===== config.mk =====
export PLATFORM = ihp-sg13g2
export DESIGN_NAME = sticky_rr_arbiter
export DESIGN_NICKNAME = d
export VERILOG_FILES = /design/src/rtl/sticky_rr_arbiter.sv
export SDC_FILE = /design/constraint.sdc
export NUM_CORES = 1
export LEC_CHECK = 0
export BUFFER_PORTS_ARGS = -buffer_cell sg13g2_buf_2
export CAP_MARGIN = 20
export CELL_PAD_IN_SITES_DETAIL_PLACEMENT = 0
export CELL_PAD_IN_SITES_GLOBAL_PLACEMENT = 1
export CORE_AREA = 20 20 83 86
export DETAILED_ROUTE_END_ITERATION = 7
export DIE_AREA = 0 0 103 106
export MAX_ROUTING_LAYER = Metal4
export PLACE_DENSITY_LB_ADDON = 0.12
export RECOVER_POWER = 50
export SYNTH_ARGS = -nofsm -noshare
export SYNTH_HDL_FRONTEND = slang
export SYNTH_SLANG_ARGS = --single-unit

===== constraint.sdc =====
create_clock -name clk -period 1.1 [get_ports clk]
set_clock_uncertainty 0.15 [all_clocks]
set_input_delay 0 -clock clk [delete_from_list [all_inputs] [get_ports clk]]
set_output_delay 0 -clock clk [all_outputs]
set_load 0.05 [all_outputs]

===== src/rtl/sticky_rr_arbiter.sv =====
// rtl/sticky_rr_arbiter.sv - Round-robin arbiter with sticky grants bounded by MAX_HOLD cycles.
// Optional ARB_LOCK_EN adds a lock input that extends the current grant past MAX_HOLD.
module sticky_rr_arbiter #(
  parameter int NR       = 4,
  parameter int MAX_HOLD = 4,
  localparam int IW      = $clog2(NR),
  localparam int HW      = $clog2(MAX_HOLD + 1)
) (
  input  logic          clk,
  input  logic          reset_n,
  input  logic [NR-1:0] req,
  input  logic          stall,
`ifdef ARB_LOCK_EN
  input  logic          lock,
`endif
  output logic [NR-1:0] vgnt,
  output logic [IW-1:0] egnt,
  output logic          eval,
  output logic          gnt_new
);

  localparam logic [HW-1:0] HOLD_LAST = HW'(MAX_HOLD - 1);
  localparam logic [IW-1:0] LAST_IDX  = IW'(NR - 1);
  localparam logic [NR-1:0] ONE_HOT0  = NR'(1);

  logic [IW-1:0] cur_q, cur_n;
  logic          eval_q, eval_n;
  logic [HW-1:0] hold_q, hold_n;
  logic [IW-1:0] rr_q, rr_n;
  logic [NR-1:0] vgnt_q, vgnt_n;
  logic          new_q, new_n;

  logic          holder_req;
  logic          under_limit;
  logic          keep;
  logic          found;
  logic [IW-1:0] pick;

  // First set request at or after rr_q, wrapping modulo NR (not modulo 2^IW).
  always_comb begin
    found = 1'b0;
    pick  = '0;
    for (int i = 0; i < NR; i++) begin
      int idx;
      idx = int'(rr_q) + i;
      if (idx >= NR) idx = idx - NR;
      if (!found && req[idx[IW-1:0]]) begin
        found = 1'b1;
        pick  = idx[IW-1:0];
      end
    end
  end

  assign holder_req  = req[cur_q];
  assign under_limit = (hold_q < HOLD_LAST);

`ifdef ARB_LOCK_EN
  assign keep = eval_q && holder_req && (under_limit || lock);
`else
  assign keep = eval_q && holder_req && under_limit;
`endif

  always_comb begin
    cur_n  = cur_q;
    eval_n = eval_q;
    hold_n = hold_q;
    rr_n   = rr_q;
    vgnt_n = vgnt_q;
    new_n  = 1'b0;
    if (keep) begin
      // Saturation only matters when lock holds the grant past the limit.
      hold_n = under_limit ? hold_q + HW'(1) : hold_q;
    end else if (found) begin
      cur_n  = pick;
      eval_n = 1'b1;
      vgnt_n = ONE_HOT0 << pick;
      hold_n = '0;
      new_n  = 1'b1;
      rr_n   = (pick == LAST_IDX) ? '0 : pick + IW'(1);
    end else begin
      eval_n = 1'b0;
      vgnt_n = '0;
      hold_n = '0;
    end
  end

  always_ff @(posedge clk or negedge reset_n) begin
    if (!reset_n) begin
      cur_q  <= '0;
      eval_q <= 1'b0;
      hold_q <= '0;
      rr_q   <= '0;
      vgnt_q <= '0;
      new_q  <= 1'b0;
    end else if (!stall) begin
      cur_q  <= cur_n;
      eval_q <= eval_n;
      hold_q <= hold_n;
      rr_q   <= rr_n;
      vgnt_q <= vgnt_n;
      new_q  <= new_n;
    end
  end

  assign vgnt    = vgnt_q;
  assign egnt    = cur_q;
  assign eval    = eval_q;
  assign gnt_new = new_q;

endmodule


===== ihp-sg13g2_excerpts/config.mk =====
# Some lines of ihp-sg13g2/config.mk
# A value set with ?= is a default, which the design's own settings replace.
export DONT_USE_CELLS += \
sg13g2_lgcp_1 \
sg13g2_sighold \
sg13g2_slgcp_1 \
sg13g2_dfrbp_2
export CORE_MARGIN ?= 17.5
export PLACE_DENSITY ?= 0.65
export MIN_ROUTING_LAYER    ?= Metal2
export MAX_ROUTING_LAYER    ?= Metal5

===== ihp-sg13g2_excerpts/tech.lef =====
# Some lines of ihp-sg13g2/lef/sg13g2_tech.lef
LAYER Metal1
  TYPE ROUTING ;
  DIRECTION HORIZONTAL ;
  PITCH 0.42 ;
  WIDTH 0.16 ;
END Metal1
LAYER Metal2
  TYPE ROUTING ;
  DIRECTION VERTICAL ;
  PITCH 0.48 ;
  WIDTH 0.20 ;
END Metal2
LAYER Metal3
  TYPE ROUTING ;
  DIRECTION HORIZONTAL ;
  PITCH 0.42 ;
  WIDTH 0.20 ;
END Metal3
LAYER Metal4
  TYPE ROUTING ;
  DIRECTION VERTICAL ;
  PITCH 0.48 ;
  WIDTH 0.20 ;
END Metal4
LAYER Metal5
  TYPE ROUTING ;
  DIRECTION HORIZONTAL ;
  PITCH 0.42 ;
  WIDTH 0.20 ;
END Metal5
# Some lines of ihp-sg13g2/lef/sg13g2_stdcell.lef
SITE CoreSite
  CLASS CORE ;
  SIZE 0.48 BY 3.78 ;
END CoreSite

===== ihp-sg13g2_excerpts/setRC.tcl =====
# Some lines of ihp-sg13g2/setRC.tcl
# Resistance in kohm and capacitance in pF, per um of wire. Final timing uses extracted values instead.
set_layer_rc -layer Metal2 -resistance 2.53519E-03 -capacitance 1.69121E-04
set_layer_rc -layer Metal3 -resistance 1.54329E-03 -capacitance 1.82832E-04
set_layer_rc -layer Metal4 -resistance 6.31424E-04 -capacitance 1.66454E-04
set_layer_rc -layer Metal5 -resistance 6.84051E-04 -capacitance 8.57431E-05
set_wire_rc -signal -resistance 2.07259E-03 -capacitance 1.73072E-04
set_wire_rc -clock -resistance 2.48603E-03 -capacitance 1.44812E-04

===== ihp-sg13g2_excerpts/cells.lib =====
/* Parts of the Liberty data used for synthesis and timing (excerpt, values as in the source).
   Cells: for some kinds of gate, the type with the most instances after synthesis. It also covers
   part of the worst setup path after layout. Some of that path's arcs have their delay table, with
   only the index points near the path's slews and loads. Where several tables fit an arc's edges,
   the slowest sets its delay; tables that set no delay on this path are left out. Other cells,
   attributes and tables are omitted. */
/* ihp-sg13g2/lib/sg13g2_stdcell_typ_1p20V_25C.lib */
library (sg13g2_stdcell_typ_1p20V_25C) {
  delay_model : table_lookup;
  capacitive_load_unit (1,pf);
  leakage_power_unit : "1pW";
  time_unit : "1ns";
  voltage_unit : "1V";
  nom_temperature : 25;
  nom_voltage : 1.2;
  operating_conditions (sg13g2_stdcell_typ_1p20V_25C) {
    process : 1;
    temperature : 25;
    voltage : 1.2;
  }
  lu_table_template (TIMING_DELAY_7x7ds1) {
    variable_1 : input_net_transition;
    variable_2 : total_output_net_capacitance;
  }
  cell (sg13g2_a21oi_1) {
    area : 9.072;
    cell_leakage_power : 114.477;
    pin (Y) {
      direction : "output";
      function : "!((A1*A2)+B1)";
    }
    pin (A1) {
      direction : "input";
      capacitance : 0.00301392;
      rise_capacitance : 0.00298592;
      fall_capacitance : 0.00304192;
    }
    pin (A2) {
      direction : "input";
      capacitance : 0.00304949;
      rise_capacitance : 0.00309582;
      fall_capacitance : 0.00300316;
    }
    pin (B1) {
      direction : "input";
      capacitance : 0.00287829;
      rise_capacitance : 0.0029488;
      fall_capacitance : 0.00280779;
    }
  }
  cell (sg13g2_a21oi_2) {
    area : 14.5152;
    pin (Y) {
      direction : "output";
      function : "!((A1*A2)+B1)";
      timing () {
        related_pin : "A1";
        timing_sense : negative_unate;
        timing_type : combinational;
        cell_rise (TIMING_DELAY_7x7ds1) {
          index_1 ("0.0186, 0.0966, 0.174");
          index_2 ("0.001, 0.0468");
          values ( \
            "0.0426892, 0.17852", \
            "0.0672979, 0.210893", \
            "0.0802396, 0.238021" \
          );
        }
      }
    }
    pin (A1) {
      direction : "input";
      capacitance : 0.00581304;
      rise_capacitance : 0.00575811;
      fall_capacitance : 0.00586796;
    }
    pin (A2) {
      direction : "input";
      capacitance : 0.00608028;
      rise_capacitance : 0.00617136;
      fall_capacitance : 0.0059892;
    }
    pin (B1) {
      direction : "input";
      capacitance : 0.00564011;
      rise_capacitance : 0.00578165;
      fall_capacitance : 0.00549856;
    }
  }
  cell (sg13g2_dfrbpq_1) {
    area : 48.9888;
    cell_leakage_power : 510.516;
    pin (Q) {
      direction : "output";
      function : "IQ";
    }
    pin (CLK) {
      direction : "input";
      capacitance : 0.00276968;
      rise_capacitance : 0.00296935;
      fall_capacitance : 0.00253673;
    }
    pin (D) {
      direction : "input";
      capacitance : 0.00141962;
      rise_capacitance : 0.00140953;
      fall_capacitance : 0.00142972;
    }
    pin (RESET_B) {
      direction : "input";
      capacitance : 0.00508666;
      rise_capacitance : 0.00509659;
      fall_capacitance : 0.00507838;
    }
    ff (IQ,IQN) {
      clear : "RESET_B'";
      clocked_on : "CLK";
      next_state : "D";
    }
  }
  cell (sg13g2_dfrbpq_2) {
    area : 50.8032;
    pin (Q) {
      direction : "output";
      function : "IQ";
      timing () {
        related_pin : "CLK";
        timing_sense : non_unate;
        timing_type : rising_edge;
        cell_rise (TIMING_DELAY_7x7ds1) {
          index_1 ("0.0186, 0.0966");
          index_2 ("0.001, 0.0468");
          values ( \
            "0.167479, 0.239245", \
            "0.205028, 0.276785" \
          );
        }
      }
    }
    pin (CLK) {
      direction : "input";
      capacitance : 0.00277906;
      rise_capacitance : 0.00297907;
      fall_capacitance : 0.00254571;
    }
    pin (D) {
      direction : "input";
      capacitance : 0.00142328;
      rise_capacitance : 0.00141333;
      fall_capacitance : 0.00143324;
    }
    pin (RESET_B) {
      direction : "input";
      capacitance : 0.00513072;
      rise_capacitance : 0.00514108;
      fall_capacitance : 0.00512209;
    }
    ff (IQ,IQN) {
      clear : "RESET_B'";
      clocked_on : "CLK";
      next_state : "D";
    }
  }
  cell (sg13g2_mux2_1) {
    area : 18.144;
    cell_leakage_power : 246.339;
    pin (X) {
      direction : "output";
      function : "(!S*A0)+(S*A1)";
    }
    pin (A0) {
      direction : "input";
      capacitance : 0.00278055;
      rise_capacitance : 0.00282301;
      fall_capacitance : 0.00273808;
    }
    pin (A1) {
      direction : "input";
      capacitance : 0.00288461;
      rise_capacitance : 0.0029269;
      fall_capacitance : 0.00284232;
    }
    pin (S) {
      direction : "input";
      capacitance : 0.00505031;
      rise_capacitance : 0.00509659;
      fall_capacitance : 0.00500403;
    }
  }
  cell (sg13g2_mux2_2) {
    area : 19.9584;
    pin (X) {
      direction : "output";
      function : "(!S*A0)+(S*A1)";
      timing () {
        related_pin : "S";
        timing_sense : negative_unate;
        timing_type : combinational;
        when : "(A0 * !A1)";
        cell_rise (TIMING_DELAY_7x7ds1) {
          index_1 ("0.0186, 0.0966, 0.174, 0.3294");
          index_2 ("0.001, 0.0468, 0.078");
          values ( \
            "0.127595, 0.205286, 0.249364", \
            "0.161034, 0.238787, 0.282912", \
            "0.181965, 0.259622, 0.303755", \
            "0.21151, 0.289257, 0.333334" \
          );
        }
      }
    }
    pin (A0) {
      direction : "input";
      capacitance : 0.00277208;
      rise_capacitance : 0.00281155;
      fall_capacitance : 0.0027326;
    }
    pin (A1) {
      direction : "input";
      capacitance : 0.00287527;
      rise_capacitance : 0.00291488;
      fall_capacitance : 0.00283566;
    }
    pin (S) {
      direction : "input";
      capacitance : 0.00504218;
      rise_capacitance : 0.0050886;
      fall_capacitance : 0.00499575;
    }
  }
  cell (sg13g2_mux4_1) {
    area : 38.1024;
    pin (X) {
      direction : "output";
      function : "(A0*(!S0*!S1))+(A1*(S0*!S1))+(A2*(!S0*S1))+(A3*(S0*S1))";
      timing () {
        related_pin : "S0";
        timing_sense : negative_unate;
        timing_type : combinational;
        when : "(A2 * !A3 * S1)";
        cell_fall (TIMING_DELAY_7x7ds1) {
          index_1 ("0.0186, 0.0966");
          index_2 ("0.001, 0.0234");
          values ( \
            "0.194835, 0.275779", \
            "0.234428, 0.315231" \
          );
        }
      }
    }
    pin (A0) {
      direction : "input";
      capacitance : 0.0027824;
      rise_capacitance : 0.00282588;
      fall_capacitance : 0.00273892;
    }
    pin (A1) {
      direction : "input";
      capacitance : 0.00275974;
      rise_capacitance : 0.00280055;
      fall_capacitance : 0.00271894;
    }
    pin (A2) {
      direction : "input";
      capacitance : 0.00278105;
      rise_capacitance : 0.0028228;
      fall_capacitance : 0.0027393;
    }
    pin (A3) {
      direction : "input";
      capacitance : 0.00284281;
      rise_capacitance : 0.00288339;
      fall_capacitance : 0.00280222;
    }
    pin (S0) {
      direction : "input";
      capacitance : 0.00824878;
      rise_capacitance : 0.00983066;
      fall_capacitance : 0.0066669;
    }
    pin (S1) {
      direction : "input";
      capacitance : 0.00501805;
      rise_capacitance : 0.0050733;
      fall_capacitance : 0.0049628;
    }
  }
  cell (sg13g2_nand2_2) {
    area : 10.8864;
    pin (Y) {
      direction : "output";
      function : "!(A*B)";
      timing () {
        related_pin : "B";
        timing_sense : negative_unate;
        timing_type : combinational;
        cell_fall (TIMING_DELAY_7x7ds1) {
          index_1 ("0.0966, 0.174");
          index_2 ("0.001, 0.0468, 0.078");
          values ( \
            "0.0573555, 0.170153, 0.237361", \
            "0.0707263, 0.201703, 0.271956" \
          );
        }
      }
    }
    pin (A) {
      direction : "input";
      capacitance : 0.00559162;
      rise_capacitance : 0.00568422;
      fall_capacitance : 0.00549903;
    }
    pin (B) {
      direction : "input";
      capacitance : 0.00571313;
      rise_capacitance : 0.00595231;
      fall_capacitance : 0.00547395;
    }
  }
  cell (sg13g2_nor2b_1) {
    area : 9.072;
    cell_leakage_power : 130.258;
    pin (Y) {
      direction : "output";
      function : "!(A+!B_N)";
    }
    pin (A) {
      direction : "input";
      capacitance : 0.00292348;
      rise_capacitance : 0.00299738;
      fall_capacitance : 0.00284958;
    }
    pin (B_N) {
      direction : "input";
      capacitance : 0.00226593;
      rise_capacitance : 0.00229613;
      fall_capacitance : 0.00223574;
    }
  }
  cell (sg13g2_o21ai_1) {
    area : 9.072;
    cell_leakage_power : 126.64;
    pin (Y) {
      direction : "output";
      function : "!((A1+A2)*B1)";
    }
    pin (A1) {
      direction : "input";
      capacitance : 0.00337155;
      rise_capacitance : 0.00346418;
      fall_capacitance : 0.00327892;
    }
    pin (A2) {
      direction : "input";
      capacitance : 0.0033406;
      rise_capacitance : 0.00352754;
      fall_capacitance : 0.00315366;
    }
    pin (B1) {
      direction : "input";
      capacitance : 0.00320963;
      rise_capacitance : 0.00329962;
      fall_capacitance : 0.00311964;
    }
  }
}

# The excerpt's cells in the synthesized netlist
[synth_cells_by_type] cell_type="dfrbpq_1" count=12 area_um2=587.9
[synth_cells_by_type] cell_type="a21oi_1" count=7 area_um2=63.5
[synth_cells_by_type] cell_type="mux2_1" count=4 area_um2=72.6
[synth_cells_by_type] cell_type="nor2b_1" count=4 area_um2=36.3
[synth_cells_by_type] cell_type="o21ai_1" count=3 area_um2=27.2
[synth_cells_by_type] cell_type="mux4_1" count=1 area_um2=38.1
[synth_cells_by_type] cell_type="mux2_2" count=1 area_um2=20.0
[synth_cells_by_type] cell_type="a21oi_2" count=1 area_um2=14.5
[synth_cells_by_type] cell_type="nand2_2" count=1 area_um2=10.9
[synth_cells_by_type] cell_type="types not in the excerpt (12)" count=19 area_um2=186.9
[synth_cells_by_type] cell_type="total" count=53 area_um2=1057.8

# Worst setup path after layout, arc by arc
# With extracted wires. A load is pins plus wire; the timer also models wire resistance, so a delay can differ from the table's value at that load.
[layout_launch] kind="flip-flop to flip-flop" launch_clk_at_ns=0.1684
[layout_path_arcs] cell_type="dfrbpq_2" pins="CLK -> Q" edges="rise -> rise" wire_delay_in_ns=0.0000 input_slew_ns=0.0718 fanout=2 output_load_pF=0.0157 arc_delay_ns=0.2160 t_out_ns=0.3845
[layout_path_arcs] cell_type="mux4_1" pins="S0 -> X" edges="rise -> fall" wire_delay_in_ns=0.0003 input_slew_ns=0.0449 fanout=1 output_load_pF=0.0093 arc_delay_ns=0.2380 t_out_ns=0.6227
[layout_path_arcs] cell_type="a21oi_2" pins="A1 -> Y" edges="fall -> rise" wire_delay_in_ns=0.0001 input_slew_ns=0.0560 fanout=4 output_load_pF=0.0180 arc_delay_ns=0.1062 t_out_ns=0.7291
[layout_path_arcs] cell_type="nand2_2" pins="B -> Y" edges="rise -> fall" wire_delay_in_ns=0.0002 input_slew_ns=0.0993 fanout=6 output_load_pF=0.0372 arc_delay_ns=0.1470 t_out_ns=0.8763
[layout_path_arcs] cell_type="mux2_2" pins="S -> X" edges="fall -> rise" wire_delay_in_ns=0.0004 input_slew_ns=0.1251 fanout=1 output_load_pF=0.0038 arc_delay_ns=0.1736 t_out_ns=1.0503
[layout_capture] arrival_ns=1.0503 required_time_ns=1.0095 path_slack_ns=-0.0408

==> flow_metrics.py <==
metrics = {
    "die": {
        "die_y_um": 106,
        "fp-row-count": 16,
        "dieArea_um2": 10920,
        "nWellTaps": 0,
        "start_util": 0.2803,
        "ios": 15,
        "die_w_um": 103,
        "coreArea_um2": 3774,
    },
    "hold_path": {
        "hold_class": "input pin to flop",
        "hold_start": "req[2]",
        "holdPathEnd": "rr_q[0]$_DFFE_PN0P_",
        "min_path_cells": 4,
    },
    "worst_setup_path": {
        "reg2reg_depth": 4,
        "critPathMaxFanout": 6,
        "cp.required_ps": 1010,
        "crit_arrival_ps": 1050,
        "worstSetupPathType": "flop to flop",
        "timing.rr.end": "rr_q[1]$_DFFE_PN0P_",
        "r2r_slack_ps": -40,
        "end_kind": "flop",
        "r2r_start": "egnt[0]$_DFFE_PN0P_",
        "worst_setup_path_start_kind": "flop",
    },
    "sta": {
        "hold_viol": 0,
        "rsz0062_at_grt": "true",
        "timing.fmax_mhz": 876.6,
        "max_slew.worst_pin.slew_ps": 227.7,
        "period_needed_ps": 1141,
        "finalCritPeriodShare": 1.037,
        "maxSlewViolCount": 0,
        "drv_fanout": 0,
        "relSlewSlack": 0.9092,
        "setup-violations-final": 7,
        "setup_slack_ps": -40.78,
    },
    "job": {
        "max_cap_violations": 0,
    },
    "clocking": {
        "path_clk_slew_ps": 70,
        "h-tree-depth": 1,
        "clock_latency_ps": 170,
        "clkSinkCount": 12,
        "ctsLongestPathBuffers": 2,
        "tritoncts": "done",
        "cts_made_buffers": 3,
        "cts-root-buf": "buf_2",
    },
    "grt": {
        "gr-total-overflow": 0,
        "grt_pass1_wl_um": 3218,
        "grt_pass1_vias": 522,
        "antenna_found_initial": 0,
        "grt_max_degree": 9,
        "grt_usage": 0.03966,
    },
    "drt": {
        "ant_nets": 0,
        "routed_wl_um": 2048,
        "drc": 0,
        "viasPerCell": 5.227,
        "dr_total_vias": 460,
        "drt-wirelength-per-cell_um": 23.27,
        "drtIter0Drc": 16,
        "first_pass_iters": 2,
    },
    "power_and_ir_drop": {
        "pwr-share-clk": 0.086,
        "power_frac_seq": 0.494,
        "p_switching_mw": 0.5900,
        "power.total_mw": 1.834,
        "p_leak_nw": 153.8,
        "p_sw_frac": 0.3217,
        "combPwrFrac": 0.420,
        "p_int_mw": 1.244,
        "ir_drop_mv": 4.877,
        "power_density_nw_per_um2": 1332,
    },
    "place": {
        "dpl.hpwl_um": 1605,
        "io_buffers": 14,
        "place.gp.congestion": 0.5811,
        "place_inst": 81,
    },
    "yosys": {
        "synth.distinct_cells": 21,
        "synth.avg_cell_area_um2": 19.96,
        "synth_cells": 53,
        "synth_area_leader_cell": "dfrbpq_1",
        "yosysTopAreaCellShare": 0.5557,
        "synth_area_leaders": "dfrbpq_1, mux2_1, a21oi_1, mux4_1, nor2b_1",
        "syn-num-nets": 60,
        "yosysSeqAreaShare": 0.5557,
        "synthesis.area_um2": 1058,
        "ys_ff_latch": 12,
        "yosys_warnings": 1,
    },
    "final_layout": {
        "fin_nets": 96,
        "layout-drive-gt1-share": 0.2841,
        "final_cells": 88,
        "diodes": 0,
        "syn2layout_area_growth_pct": 30.19,
        "utilization": 0.3649,
        "num-fill-cells": 256,
    },
    "run_status": {
        "violations": "negative setup slack",
        "status": "finished, violations left",
    },
}
-- metrics by stage --
step | setup slack [ps] | hold slack, ps | setup TNS (ps) | area (um2)
detailed placement | -81.09 | 70.22 | -229.4 | 1294
finish | -40.78 | 44.57 | -148.8 | 1377
floorplan | -138.5 | -52.99 | -741.8 | 1060
CTS | -51.84 | 42.43 | -250.0 | 1366
global placement | -93.53 | 64.76 | -265.4 | 1294
global route | -117.7 | 70.01 | -779.1 | 1377
-- power groups by stage --
stage | registers (mW) | logic [mW] | clock network, mW
after global routing | 0.916 | 0.841 | 0.182
final | 0.906 | 0.770 | 0.158
after global placement | 0.920 | 0.776 | 0
after CTS | 0.911 | 0.782 | 0.165
after floorplan | 1.11 | 0.308 | 0
after detailed placement | 0.921 | 0.768 | 0
-- metal layers --
metal   GRT usage  share of wire  routed length (um)
Metal5          -              0                   0
Metal4          0              0                   0
Metal3    0.04872           0.46                 951
Metal2    0.06667           0.54                1097
-- timing repair --
action	in CTS	in global routing
endpoints found under the setup margin	9	10
gates resized for setup	1	5
setup buffers	0	1
hold buffers	2	0
cloned	0	0
endpoints found under the hold margin	10	0
pin swaps	1	2
-- critical path, stage by stage (launching register included) --
cell and delay, ps:
dfrbpq_2 220, mux4_1 240, a21oi_2 110, nand2_2 150, mux2_2 170
-- registers in the layout (all words and copies together) (netlist names) --
register,count
vgnt,4
egnt,2
hold_q,2
rr_q,2
eval,1
gnt_new,1
-- cell usage after synthesis --
library cell / n
a21o_1: 2
a21oi_1: 7
a21oi_2: 1
a221oi_1: 1
and3_1: 1
dfrbpq_1: 12
inv_1: 3
inv_2: 2
mux2_1: 4
mux2_2: 1
mux4_1: 1
nand2_1: 1
nand2_2: 1
nand2b_1: 2
nand3_1: 1
nor2_1: 2
nor2b_1: 4
o21ai_1: 3
or2_2: 1
or4_1: 1
xor2_1: 2
-- cells by family (layout without fill, tap and decap cells) --
family,after synthesis,in the layout,share of synthesized area
flip-flops,12,12,0.5557
AO/OA/AOI/OAI,14,14,0.1372
XOR/XNOR,2,2,0.02744
buffers and inverters,5,40,0.02916
multiplexers,6,6,0.1235
AND/OR/NAND/NOR,14,14,0.1269
-- worst max path at each step --
stage / startpoint / endpoint / slack (ps) / cells after the start
finish: egnt[0]$_DFFE_PN0P_ / rr_q[1]$_DFFE_PN0P_ / -40 / 4
global route: rr_q[1]$_DFFE_PN0P_ / rr_q[1]$_DFFE_PN0P_ / -120 / 5
CTS: egnt[0]$_DFFE_PN0P_ / vgnt[1]$_DFFE_PN0P_ / -50 / 4
detailed placement: rr_q[1]$_DFFE_PN0P_ / rr_q[1]$_DFFE_PN0P_ / -80 / 6
global placement: rr_q[1]$_DFFE_PN0P_ / rr_q[1]$_DFFE_PN0P_ / -90 / 6
floorplan: egnt[0]$_DFFE_PN0P_ / rr_q[1]$_DFFE_PN0P_ / -140 / 4
-- cell usage in the layout, fill, tap and decap left out --
master and instances:
nand2b_1 2, a21oi_2 4, a21o_1 2, inv_2 2
buf_2 14, mux2_2 1, or4_1 1, mux2_1 4
xor2_1 2, and3_1 1, nor2b_1 4, o21ai_1 3
buf_1 19, dlygate4sd3_1 2, or2_2 1, mux4_1 1
a221oi_1 1, dfrbpq_1 11, nand3_1 1, dfrbpq_2 1
inv_1 3, nand2_2 2, a21oi_1 4, nor2_1 2
-- area by class of cell --
cell class / count / area [um2] / area share
multi-input cells: 36 / 459.0 / 0.3333
inverters: 5 / 30.84 / 0.02240
flip-flops and latches: 12 / 589.7 / 0.4282
repair buffers: 31 / 263.1 / 0.1910
clock buffers: 4 / 34.47 / 0.02503
Power figures use the tool's default switching activity.
